$ cat src/rtl/dbg_trace_defs.vh
// Shared trace record constants: header codes and record geometry.
`ifndef DBG_TRACE_DEFS_VH
`define DBG_TRACE_DEFS_VH

`define DBG_HDR_RETIRE   8'hA5
`define DBG_HDR_HALT     8'h5A
`define DBG_RECORD_BYTES 7
`define DBG_RECORD_W     56

`endif

$ cat src/rtl/retire_trace_buffer_pkg.sv
// Types and constants shared by the retire trace buffer and its FIFO.
package retire_trace_buffer_pkg;
`include "dbg_trace_defs.vh"

  localparam logic [7:0] HDR_RETIRE   = `DBG_HDR_RETIRE;
  localparam logic [7:0] HDR_HALT     = `DBG_HDR_HALT;
  localparam int         RECORD_BYTES = `DBG_RECORD_BYTES;
  localparam int         RECORD_W     = `DBG_RECORD_W;

  typedef enum logic {
    S_IDLE = 1'b0,
    S_SEND = 1'b1
  } ser_state_e;

  // Record is packed with the first byte to send in the top bits.
  function automatic logic [RECORD_W-1:0] pack_record(
    input logic        halt_event,
    input logic [15:0] pc,
    input logic [3:0]  flags,
    input logic [7:0]  reg_a,
    input logic [7:0]  reg_b,
    input logic [7:0]  reg_c
  );
    logic [7:0] hdr;
    hdr = halt_event ? HDR_HALT : HDR_RETIRE;
    return {hdr, pc, flags, 4'h0, reg_a, reg_b, reg_c};
  endfunction
endpackage

$ cat src/rtl/retire_trace_buffer_if.sv
// Push/pop handshake between a FIFO user (master) and the FIFO (slave).
interface retire_trace_buffer_if #(
  parameter int WIDTH = 8,
  parameter int DEPTH = 8
);
  localparam int CW = $clog2(DEPTH + 1);

  logic             push;
  logic             pop;
  logic [WIDTH-1:0] wdata;
  logic [WIDTH-1:0] rdata;
  logic             full;
  logic             empty;
  logic [CW-1:0]    count;

  modport master (output push, pop, wdata, input rdata, full, empty, count);
  modport slave  (input push, pop, wdata, output rdata, full, empty, count);
endinterface

$ cat src/rtl/retire_trace_buffer_fifo.sv
// trace_fifo: synchronous FIFO with explicit occupancy count.
// Head entry is visible combinationally so the consumer can load it at the
// same edge it pops (first-word fall-through).
module trace_fifo #(
  parameter int WIDTH = 8,
  parameter int DEPTH = 8
) (
  input logic           clk,
  input logic           reset,
  retire_trace_buffer_if.slave bus
);
  localparam int AW = (DEPTH > 1) ? $clog2(DEPTH) : 1;
  localparam int CW = $clog2(DEPTH + 1);

  logic [WIDTH-1:0] mem_q [DEPTH];
  logic [AW-1:0]    wr_ptr_q;
  logic [AW-1:0]    rd_ptr_q;
  logic [CW-1:0]    count_q;
  logic             do_push;
  logic             do_pop;

  assign bus.full  = (count_q == CW'(DEPTH));
  assign bus.empty = (count_q == '0);
  assign bus.count = count_q;
  assign bus.rdata = mem_q[rd_ptr_q];

  // A push while full is only taken when the head leaves in the same cycle.
  assign do_pop  = bus.pop && !bus.empty;
  assign do_push = bus.push && (!bus.full || do_pop);

  // Storage array; contents need no reset because count gates visibility.
  always_ff @(posedge clk) begin
    if (do_push) mem_q[wr_ptr_q] <= bus.wdata;
  end

  // Pointers wrap naturally since DEPTH is a power of two.
  always_ff @(posedge clk or posedge reset) begin
    if (reset) begin
      wr_ptr_q <= '0;
      rd_ptr_q <= '0;
      count_q  <= '0;
    end else begin
      if (do_push) wr_ptr_q <= wr_ptr_q + AW'(1);
      if (do_pop)  rd_ptr_q <= rd_ptr_q + AW'(1);
      case ({do_push, do_pop})
        2'b10:   count_q <= count_q + CW'(1);
        2'b01:   count_q <= count_q - CW'(1);
        default: count_q <= count_q;
      endcase
    end
  end
endmodule

$ cat src/rtl/retire_trace_buffer.sv
// retire_trace_buffer: captures CPU state on retire / halt-rise into 7-byte
// records, queues them, and serializes them as a valid/ready byte stream.
module retire_trace_buffer
  import retire_trace_buffer_pkg::*;
#(
  parameter int DEPTH = 8
) (
  input  logic        clk,
  input  logic        reset,
  input  logic        enable,
  input  logic [15:0] dbg_pc,
  input  logic [3:0]  dbg_F,
  input  logic [7:0]  dbg_A,
  input  logic [7:0]  dbg_B,
  input  logic [7:0]  dbg_C,
  input  logic        dbg_instruction_retired,
  input  logic        dbg_halted,
  output logic [7:0]  out_data,
  output logic        out_valid,
  input  logic        out_ready,
  output logic        overflow,
  output logic [7:0]  drop_count
);
  localparam logic [2:0] LAST_IDX = 3'(RECORD_BYTES - 1);

  retire_trace_buffer_if #(.WIDTH(RECORD_W), .DEPTH(DEPTH)) fifo_bus ();

  trace_fifo #(.WIDTH(RECORD_W), .DEPTH(DEPTH)) u_fifo (
    .clk   (clk),
    .reset (reset),
    .bus   (fifo_bus)
  );

  ser_state_e          state_q, state_d;
  logic [RECORD_W-1:0] shreg_q;
  logic [2:0]          idx_q;
  logic                halted_q;
  logic                overflow_q;
  logic [7:0]          drop_q;
  logic                halt_rise, capture, accept, last_accept, load, drop;

  assign halt_rise   = dbg_halted && !halted_q;
  assign capture     = enable && (dbg_instruction_retired || halt_rise);
  assign accept      = (state_q == S_SEND) && out_ready;
  assign last_accept = accept && (idx_q == LAST_IDX);
  // Load from IDLE, or chain straight into the next record after the last byte.
  assign load        = !fifo_bus.empty && ((state_q == S_IDLE) || last_accept);
  assign drop        = capture && fifo_bus.full && !load;

  assign fifo_bus.push  = capture;
  assign fifo_bus.pop   = load;
  assign fifo_bus.wdata = pack_record(halt_rise, dbg_pc, dbg_F, dbg_A, dbg_B, dbg_C);

  assign overflow   = overflow_q;
  assign drop_count = drop_q;

  // Halt history resets high so a CPU already halted at reset is not traced.
  always_ff @(posedge clk or posedge reset) begin
    if (reset) halted_q <= 1'b1;
    else       halted_q <= dbg_halted;
  end

  // Serializer state register.
  always_ff @(posedge clk or posedge reset) begin
    if (reset) state_q <= S_IDLE;
    else       state_q <= state_d;
  end

  // Serializer next-state logic.
  always_comb begin
    state_d = state_q;
    case (state_q)
      S_IDLE:  if (load) state_d = S_SEND;
      S_SEND:  if (last_accept && !load) state_d = S_IDLE;
      default: state_d = S_IDLE;
    endcase
  end

  // Serializer outputs: current byte is always the top of the shift register.
  always_comb begin
    out_valid = (state_q == S_SEND);
    out_data  = out_valid ? shreg_q[RECORD_W-1 -: 8] : 8'h00;
  end

  // Shift register and byte index; both hold while the consumer stalls.
  always_ff @(posedge clk or posedge reset) begin
    if (reset) begin
      shreg_q <= '0;
      idx_q   <= '0;
    end else if (load) begin
      shreg_q <= fifo_bus.rdata;
      idx_q   <= '0;
    end else if (accept) begin
      shreg_q <= {shreg_q[RECORD_W-9:0], 8'h00};
      idx_q   <= last_accept ? 3'd0 : idx_q + 3'd1;
    end
  end

  // Sticky overflow flag and saturating drop counter.
  always_ff @(posedge clk or posedge reset) begin
    if (reset) begin
      overflow_q <= 1'b0;
      drop_q     <= '0;
    end else if (drop) begin
      overflow_q <= 1'b1;
      if (drop_q != 8'hFF) drop_q <= drop_q + 8'd1;
    end
  end
endmodule

$ cat config.mk
export PLATFORM = asap7
export DESIGN_NAME = retire_trace_buffer
export DESIGN_NICKNAME = d
export VERILOG_FILES = /design/src/rtl/retire_trace_buffer_pkg.sv /design/src/rtl/retire_trace_buffer_if.sv /design/src/rtl/retire_trace_buffer_fifo.sv /design/src/rtl/retire_trace_buffer.sv
export VERILOG_INCLUDE_DIRS = /design/src /design/src/rtl
export SDC_FILE = /design/constraint.sdc
export NUM_CORES = 1
export LEC_CHECK = 0
export ABC_AREA = 1
export BUFFER_PORTS_ARGS = -buffer_cell BUFx4_ASAP7_75t_R
export CORE_MARGIN = 1
export CORE_UTILIZATION = 52
export CORNER = BC
export DETAILED_ROUTE_END_ITERATION = 10
export GPL_TIMING_DRIVEN = 0
export PLACE_DENSITY = 0.71
export SYNTH_ARGS = -nofsm -noshare
export SYNTH_HDL_FRONTEND = slang
export SYNTH_SLANG_ARGS = --single-unit
$ cat constraint.sdc
# times in ps, capacitances in fF
create_clock -name clk -period 370 [get_ports clk]
set_input_delay 0 -clock clk [delete_from_list [all_inputs] [get_ports clk]]
set_output_delay 0 -clock clk [all_outputs]
set_load 0.5 [all_outputs]
==> run metrics, run 1 <==
Post-Syn Instances=around 2300; max_cap viols=0; residual DRC count=0; num rows=between 80 and 90; DR iter-0 viols=between 500 and 600; PwrDens=between 20000 and 30000 nW/µm²; Slew headroom=between 70% and 80%; setup_tns=0 ps; Die W=between 20 and 30 µm; Hold Vio Cnt, Final=0; Avg Inst Size Synth=approximately 0.14 µm²; DP Area=322.1 µm²; area grow syn2layout=15.37%; Max VDD drop=between 7000 and 8000 µV; Hold-fix buffers, CTS=286; status=finished clean; final setup margin=48.63 ps; GRT Util Overall=between 10% and 20%; area of the core=~580 µm²; # nets final=about 2800; full die area=approximately 700 µm²; DIE HEIGHT=26.26 µm; fmax=approximately 3.1 GHz; number of vias per cell=around 8; clk_skew=7.904 ps; R2R Path End=u_fifo.bus.count[2]; synth unique cells=32; CTS tree=done; dpl hpwl=a little under 6000 µm; total power=approximately 10 mW; CTS Sinks=between 400 and 500; Critical Path Start Type=flip-flop; main combinational cell family by area after synthesis=compound AO/OA/AOI/OAI gates; R2R Setup Slk=about 49 ps; Worst Path Max Fanout=10; compound-gate portion of the synthesized area=between 30% and 40%; Final Util=between 60% and 70%; Synth Flop Type=DFFHQNx1; crit path kind=reg2reg; WL final=8039 µm; Slew Limit Fails=0; first-pass GRT wire length=11880 µm; Worst EP required=around 430 ps; H-tree levels=1; DP Cell Count=2591; drt wl/cell=about 2.8 µm; fin crit share=86.86%; PostCTS Resize Cnt=0; sequential share of the synthesized area=44.99%; vias in the first global route=21010; Placement Setup Slack=around 61 ps; fin area=353.0 µm²; min-delay src=out_ready; PortBufs=67; Post-Syn Area=305.9 µm²; Post-DRT Antenna Nets=0; asr flop ratio synth=about 18%; RSZ-0062 raised after global routing=false; Non-Filler Instances=2917; CTS Buf Count=23; Ys Warns=1; hold path depth=7; proportion of layout cells with a drive suffix above 1=approximately 27%; Setup crit end kind=flip-flop; first-pass iteration count of the detailed router=4; Post-CTS Repair Setup Buffers=0; post-synthesis xor/xnor area fraction=less than 1%; Worst Path Arrival=about 380 ps; Ports=68; Remaining Overflow, GRT=0; Tightest Pin Transition=between 80 and 90 ps; simple logic cell fraction of the synthesized area=under 10%; HP Class=in2reg; largest net degree at the start of global routing=40; minimum clock period=~320 ps; adder-cell share of the synthesized area=0.06672%; FF-to-FF path depth=14; Critical R2R Launch=out_valid; Worst Hold End=shreg_q[14]; clk slew on worst S/H paths=about 14 ps; initial core utilization=between 50% and 60%; antenna cells=0; Setup Viol. Count Final=0; Vias=around 23000; WHS=between 5 and 6 ps; Clock Path Buffers=3; root buf cell=BUFx8; FF+latch count, synth=about 450; Worst-Skew Late Latency=roughly 73 ps; gpl congestion=~0.6; LEAKAGE=between 150 and 200 nW
-- sequential cells by signal, indices dropped and copies added (netlist names) --
name              cells
u_fifo.mem_q        368
shreg_q              56
drop_count            8
u_fifo.bus.count      4
idx_q                 3
u_fifo.rd_ptr_q       3
u_fifo.wr_ptr_q       3
halted_q              1
out_valid             1
overflow              1
-- critical path: stages (launching register included) --
cell         delay, ps
DFFASRHQNx1         57
BUFx3               29
INVx2               18
NAND3x1             12
BUFx2               16
OAI21x1              9
NAND2x1             18
BUFx3               25
BUFx3               25
NOR2x1              13
FAx1                17
INVx1               13
AO21x1              19
NAND2x1             10
XOR2x2              25
-- synthesized netlist by cell type (16+ instances only) --
| cell | number | area (µm²) |
|---|---|---|
| OA21x2 | 109 | 11.12 |
| BUFx2 | 157 | 11.45 |
| AO21x1 | 817 | 71.47 |
| OAI21x1 | 281 | 32.78 |
| NOR2x1 | 72 | 6.299 |
| NAND2x1 | 157 | 13.73 |
| INVx1 | 91 | 3.980 |
| BUFx3 | 21 | 1.837 |
| DFFASRHQNx1 | 80 | 30.33 |
| AOI21x1 | 27 | 3.149 |
| XOR2x2 | 16 | 2.566 |
| DFFHQNx1 | 368 | 107.3 |
-- cells by family (layout without fill, tap and decap cells) --
kind of cell             after synthesis  count (layout)
flip-flops                           448             448
other                                  1              80
XOR/XNOR                              17              17
AO/OA/AOI/OAI                       1243            1243
buffers and inverters                297             692
adder cells (fa/ha/maj)                1               1
AND/OR/NAND/NOR                      258             258
-- metal layers --
metal  routed length, µm  part of all wire, %  up-vias  global-route usage, %
M4                  1013                   13      124                  3.658
M3                  4027                   50     1536                  28.93
M7                     0                    0        -                      0
M6                     3                0.037        0                      0
M1                     -                    -     8615                      -
M5                   139                  1.7        2                  1.750
M2                  2855                   36    12951                  31.75
-- worst max path at each step --
| stage | startpoint | endpoint | slack, ps | cells past startpoint |
|---|---|---|---|---|
| 2_1_floorplan | out_valid | u_fifo.bus.count[2] | 83 | 13 |
| 3_3_place_gp | out_valid | u_fifo.bus.count[2] | 65 | 13 |
| 3_5_place_dp | out_valid | u_fifo.bus.count[2] | 61 | 13 |
| 4_1_cts | out_valid | u_fifo.bus.count[2] | 50 | 14 |
| 5_1_grt | out_valid | u_fifo.bus.count[2] | 37 | 14 |
| 6_report | out_valid | u_fifo.bus.count[2] | 49 | 14 |
-- where the power goes --
part | internal [mW] | switching [mW] | leakage (nW)
registers | 3.44 | 0.572 | 64.0
clock network | 0.754 | 0.643 | 9.84
logic | 2.49 | 2.58 | 118
-- area by class of cell --
cell class / instances / area (µm²)
Tap cell: 178 / 5.190
Multi-Input combinational cell: 1519 / 146.4
Sequential cell: 448 / 137.6
Inverter: 93 / 4.126
Clock buffer: 38 / 9.885
Clock inverter: 2 / 0.1458
Buffer: 204 / 17.77
Timing Repair Buffer: 355 / 28.33
Tie cell: 80 / 3.499
Fill cell: 2917 / 228.4
-- cell usage in the layout (no fill, tap or decap), drive strengths merged, types with 2 or more instances in the layout --
cell type and n:
BUF 597, NOR2 72, TIEHI 80, AND3 12, NAND3 2, DFFHQN 368
AOI21 27, XOR2 16, AOI22 8, INV 95, AO21 817, OAI21 281
AND2 6, NOR3 2, OA21 109, DFFASRHQN 80, NAND2 162
No activity file was read; power rests on OpenSTA's default activity.
==> run 2: changes to the inputs <==
--- a/config.mk
+++ b/config.mk
@@ -11,6 +11,7 @@
 export CORE_MARGIN = 1
 export CORE_UTILIZATION = 52
 export CORNER = BC
+export CTS_BUF_LIST = BUFx8_ASAP7_75t_R
 export DETAILED_ROUTE_END_ITERATION = 10
 export GPL_TIMING_DRIVEN = 0
 export PLACE_DENSITY = 0.71
==> run 2 against run 1 <==
  * Global-route usage rose by 0.22 points
  * Non-clock buffer count fell by 3
  * Via count rose by 1.7%
  * Clock-buffer cell count rose by 28
  * Clock power rose by 8%
  * Critical endpoint unchanged
  * Largest power group unchanged
==> run metrics, run 2 (same netlist as run 1, synthesis figures left out) <==
Final Util=61.21% (was 60.72%); clk_skew=5.757 ps (was 7.904 ps); Slew headroom=73.70% (was 73.57%); P_int=6.761 mW (was 6.683 mW); Worst Path Max Fanout=10 (unchanged); crit path kind=reg2reg (unchanged); LEAKAGE=193.1 nW (was 192.2 nW); Remaining Overflow, GRT=0 (unchanged); # nets final=2801 (was 2775); GRT Util Overall=13.86% (was 13.64%); Reg with most FFs=u_fifo.mem_q (unchanged); fin area=355.9 µm² (was 353.0 µm²); largest net degree at the start of global routing=40 (unchanged); Setup crit end kind=flip-flop (unchanged); Hold-fix buffers, CTS=282 (was 286); fin crit share=86.94% (was 86.86%); Clock Path Buffers=3 (unchanged); Post-DRT Antenna Nets=0 (unchanged); WL final=8109 µm (was 8039 µm); Comb pwr share=47.8% (was 48.4%); HP Class=in2reg (unchanged); most frequent cells in the layout=817 x AO21x1, 440 x BUFx2, 368 x DFFHQNx1 (was 817 x AO21x1, 446 x BUFx2, 368 x DFFHQNx1); Worst-Skew Late Latency=70 ps (was 73 ps); Critical Path Start Type=flip-flop (unchanged); num rows=89 (unchanged); sequential share of power=37.9% (was 38.3%); Vias=23616 (was 23228); area of the core=581.3 µm² (unchanged); antenna cells=0 (unchanged); Worst Path Arrival=377 ps (was 382 ps); root buf cell=BUFx8 (unchanged); status=finished clean (unchanged); switch share=36.22% (was 36.24%); Largest register FFs=368 (unchanged); first-pass iteration count of the detailed router=4 (unchanged); max_cap viols=0 (unchanged); RSZ-0062 raised after global routing=false (unchanged); Setup Viol. Count Final=0 (unchanged); clk slew on worst S/H paths=12 ps (was 14 ps); residual DRC count=0 (unchanged); drt wl/cell=2.730 µm (was 2.756 µm); Seq. cell area=137.6 µm² (unchanged); full die area=689.4 µm² (unchanged); setup_tns=0 ps (unchanged); commonest non-fill, non-tap cell in the layout=AO21x1 (unchanged); M3 wire len=4028 µm (was 4027 µm); Worst EP required=425 ps (was 431 ps); DIE HEIGHT=26.26 µm (unchanged); CTS Sinks=448 (unchanged); area grow syn2layout=16.31% (was 15.37%); Slew Limit Fails=0 (unchanged); P_sw=3.840 mW (was 3.799 mW); first-pass GRT wire length=12010 µm (was 11880 µm); DP Area=322.1 µm² (unchanged); DR iter-0 viols=512 (was 557); Ports=68 (unchanged); fmax=3.109 GHz (was 3.112 GHz); Post-CTS Repair Setup Buffers=0 (unchanged); initial core utilization=52.63% (unchanged); H-tree levels=2 (was 1); PortBufs=67 (unchanged); Die W=26.26 µm (unchanged); CTS Buf Count=52 (was 23); clock power share=14.2% (was 13.3%); number of vias per cell=7.952 (was 7.963); Tightest Pin Transition=84.18 ps (was 84.56 ps); Hold Vio Cnt, Final=0 (unchanged); gpl congestion=0.6059 (unchanged); proportion of layout cells with a drive suffix above 1=27.79% (was 27.13%); M2 wire length=2848 µm (was 2855 µm); PwrDens=29790 nW/µm² (was 29700 nW/µm²); vias in the first global route=21306 (was 21010); minimum clock period=321.7 ps (was 321.4 ps); dpl hpwl=5831 µm (unchanged); M4 routed WL=1058 µm (was 1013 µm); PostCTS Resize Cnt=0 (unchanged); area occupied by multi-input gates=146.4 µm² (unchanged); FILL cells=2942 (was 2917); Max VDD drop=7987 µV (was 7942 µV); CTS tree=done (unchanged)
==> run 2: cell types whose count changed in the layout (fill, tap and decap cells not counted) <==
cell     previous run  this run
BUFx2             446       440
INVx2               2         5
BUFx12              5         0
BUFx16f            22         2
BUFx4              68        67
BUFx5               2         0
INVx1              90       110
INVx5               0         1
BUFx24              2         0
BUFx8               5        66
INVx3               3         7
==> run 2: worst max-delay path: stages (launching register included) <==
cell,delay [ps]
DFFASRHQNx1,56
BUFx3,29
INVx2,18
NAND3x1,12
BUFx2,16
OAI21x1,9
NAND2x1,19
BUFx3,25
BUFx3,25
NOR2x1,13
FAx1,17
INVx1,13
AO21x1,19
NAND2x1,11
XOR2x2,25
==> run 2: layer usage <==
layer / vias up / share of wire [%] / GRT usage (%)
M7: - / 0 / 0
M6: 0 / 0 / 0
M1: 8694 / - / -
M4: 175 / 13 / 3.913
M2: 13098 / 35 / 32.25
M3: 1647 / 50 / 28.97
M5: 2 / 2.1 / 2.153
==> run 2: stage by stage <==
stage	worst slack, ps	power, mW	instances	hold slack [ps]
5_1_grt	36.66	10.87	2970	1.604
3_3_place_gp	65.21	8.845	2589	6.978
3_5_place_dp	60.89	8.912	2591	7.177
2_1_floorplan	83.29	8.144	2344	-9.972
4_1_cts	50.05	10.53	2969	0.02109
6_report	48.34	10.60	2970	3.662
==> run 2: worst paths after layout <==
check,from,to,slack (ps),cells after the start
setup / recovery,out_valid,u_fifo.bus.count[2],48,14
hold / removal,dbg_B[7],u_fifo.mem_q[3][15],4,6
setup reg to reg,out_valid,u_fifo.bus.count[2],48,14
hold reg to reg,u_fifo.mem_q[7][50],u_fifo.mem_q[7][50],36,1
max in group asynchronous,reset,halted_q,272,10
min in group asynchronous,reset,drop_count[4],8,8
==> run 2: area by class of cell <==
class	instances	area share (%)
inverter	93	1.160
clock buffer	66	3.245
buffer	204	4.994
sequential	448	38.68
multi-input combinational	1519	41.14
tap	178	1.459
clock inverter	30	0.4466
timing repair buffer	352	7.899
tie	80	0.9833
==> run 2: power by group through the flow <==
stage	Clock [mW]	Sequential [mW]	Combinational, mW
floorplan	0	4.00	4.14
global placement	0	4.06	4.79
detailed placement	0	4.07	4.84
CTS	1.51	4.01	5.01
global route	1.57	4.07	5.23
finish	1.51	4.02	5.07
==> run 3: changes to the inputs <==
--- a/config.mk
+++ b/config.mk
@@ -14,6 +14,7 @@
 export CTS_BUF_LIST = BUFx8_ASAP7_75t_R
 export DETAILED_ROUTE_END_ITERATION = 10
 export GPL_TIMING_DRIVEN = 0
+export HOLD_SLACK_MARGIN = 12.0
 export PLACE_DENSITY = 0.71
 export SYNTH_ARGS = -nofsm -noshare
 export SYNTH_HDL_FRONTEND = slang
==> run 3 against run 2 <==
  * Utilization up 0.63 points
  * Die area unchanged
  * Final area up 1.0%
  * Clock skew down 0.56 ps
  * Worst hold slack better by 12 ps
  * Fmax about the same
  * Global-route usage up 0.094 points
  * Worst setup slack about the same
  * Non-clock buffer count up 50
  * Wire length up 0.86%
  * Critical path depth unchanged
  * Sequential share of layout area down 0.39 points
  * Critical endpoint unchanged
  * Largest cell class unchanged
==> run metrics, run 3 (same netlist as run 1, synthesis figures left out) <==
status=finished clean (unchanged); Slowest Stage Delay on Critical Path=56 ps (about the same); fin crit share=86.93% (was 86.94%); CTS Sinks=448 (unchanged); fmax=3.109 GHz (about the same); root buf cell=BUFx8 (unchanged); Worst Path Arrival=377 ps (about the same); PostCTS Resize Cnt=0 (unchanged); DP Cell Count=2591 (unchanged); Die W=26.26 µm (unchanged); H-tree levels=2 (unchanged); Slew headroom=74.66% (was 73.70%); DIE HEIGHT=26.26 µm (unchanged); DR iter-0 viols=474 (was 512); Post-CTS Repair Setup Buffers=0 (unchanged); DP Area=322.1 µm² (unchanged); max_cap viols=0 (unchanged); drt wl/cell=2.708 µm (was 2.730 µm); Setup crit end kind=flip-flop (unchanged); gpl congestion=0.6059 (unchanged); Tightest Pin Transition=81.10 ps (was 84.18 ps); Largest register FFs=368 (unchanged); dpl hpwl=5831 µm (unchanged); Post-DRT Antenna Nets=0 (unchanged); LEAKAGE=195.3 nW (was 193.1 nW); Worst-Skew Late Latency=69 ps (was 70 ps); Worst Path Max Fanout=10 (unchanged); HP Class=in2reg (unchanged); first-pass iteration count of the detailed router=4 (unchanged); clk_skew=5.199 ps (was 5.757 ps); commonest non-fill, non-tap cell in the layout=AO21x1 (unchanged); Critical Path Start Type=flip-flop (unchanged); minimum clock period=321.6 ps (was 321.7 ps); number of vias per cell=7.928 (was 7.952); most used cell, CP=BUFx3 (unchanged); R2R Setup Slk=48 ps (about the same); largest net degree at the start of global routing=40 (unchanged); Reg with most FFs=u_fifo.mem_q (unchanged); Vias=23943 (was 23616); crit path kind=reg2reg (unchanged); GRT Util Overall=13.95% (was 13.86%); Ports=68 (unchanged); residual DRC count=0 (unchanged); Worst EP required=425 ps (about the same); Slew Limit Fails=0 (unchanged); Hold Vio Cnt, Final=0 (unchanged); Max stage delay cell, worst path=DFFASRHQNx1 (unchanged); RSZ-0062 raised after global routing=false (unchanged); num rows=89 (unchanged); crit path cell chain=BUFx3 > INVx2 > NAND3x1 > BUFx2 > OAI21x1 > NAND2x1 > BUFx3 > BUFx3 > NOR2x1 > FAx1 > INVx1 > AO21x1 > NAND2x1 > XOR2x2 (unchanged); vias in the first global route=21602 (was 21306); Setup Viol. Count Final=0 (unchanged); Non-Filler Instances=3020 (was 2970); WL final=8179 µm (was 8109 µm); area of the core=581.3 µm² (unchanged); antenna cells=0 (unchanged); PwrDens=29530 nW/µm² (was 29790 nW/µm²); Final Util=61.84% (was 61.21%); proportion of layout cells with a drive suffix above 1=29.06% (was 27.79%); total power=10.62 mW (was 10.60 mW); full die area=689.4 µm² (unchanged); initial core utilization=52.63% (unchanged); PortBufs=67 (unchanged); CTS Buf Count=52 (unchanged); first-pass GRT wire length=12100 µm (was 12010 µm); Max VDD drop=7936 µV (was 7987 µV); most frequent cells in the layout=817 x AO21x1, 490 x BUFx2, 368 x DFFHQNx1 (was 817 x AO21x1, 440 x BUFx2, 368 x DFFHQNx1); Hold-fix buffers, CTS=333 (was 282); fin area=359.5 µm² (was 355.9 µm²); Remaining Overflow, GRT=0 (unchanged); area grow syn2layout=17.50% (was 16.31%); CTS tree=done (unchanged); clk slew on worst S/H paths=12 ps (about the same); setup_tns=0 ps (unchanged); # nets final=2851 (was 2801); Clock Path Buffers=3 (unchanged)
## run 3: final timing paths
| path | startpoint | to | depth (start not counted) |
|---|---|---|---|
| min | dbg_B[7] | u_fifo.mem_q[3][15] | 7 |
| max reg2reg | out_valid | u_fifo.bus.count[2] | 14 |
| max in group asynchronous | reset | halted_q | 11 |
| max | out_valid | u_fifo.bus.count[2] | 14 |
| min in group asynchronous | reset | drop_count[4] | 9 |
| min reg2reg | u_fifo.mem_q[7][50] | u_fifo.mem_q[7][50] | 1 |
## run 3: where the power goes
part / switching (mW) / internal (mW) / leakage [nW] / total (mW)
clock network: 0.685 / 0.824 / 10.8 / 1.51
registers: 0.573 / 3.45 / 64.0 / 4.02
logic: 2.59 / 2.50 / 120 / 5.09
total: 3.85 / 6.77 / 195 / 10.6
## run 3: through the flow
step                hold WS (ps)  worst slack, ps
CTS                        12.53            49.98
finish                     15.52            48.36
detailed placement         7.177            60.89
global placement           6.978            65.21
global route               12.78            36.57
floorplan                 -9.972            83.29
## run 3: area by class of cell
| cell class | instances | area (µm²) |
|---|---|---|
| repair buffers | 402 | 31.76 |
| well taps | 178 | 5.190 |
| tie cells | 80 | 3.499 |
| flip-flops and latches | 448 | 137.6 |
| clock buffers | 66 | 11.55 |
| multi-input cells | 1519 | 146.4 |
| inverters | 93 | 4.126 |
| plain buffers | 204 | 17.77 |
| fillers | 2894 | 221.8 |
| clock inverters | 30 | 1.589 |
## run 3: worst max-delay path, delay by kind of cell (launching register included)
kind	cells	cell delay, ps
AOI/OAI and AO/OA	2	28
xor gates and xnor gates	1	25
adders and majority gates	1	17
buffers and inverters	6	125
DFF	1	56
and+or+nand+nor	4	54
## run 3: metal layers
layer / track usage, % / up-vias / routed length [µm]
M1: - / 8794 / -
M2: 32.16 / 13263 / 2844
M3: 29.14 / 1702 / 4072
M4: 4.057 / 178 / 1062
M5: 2.424 / 6 / 192
M6: 0 / 0 / 7
M7: 0 / - / 0
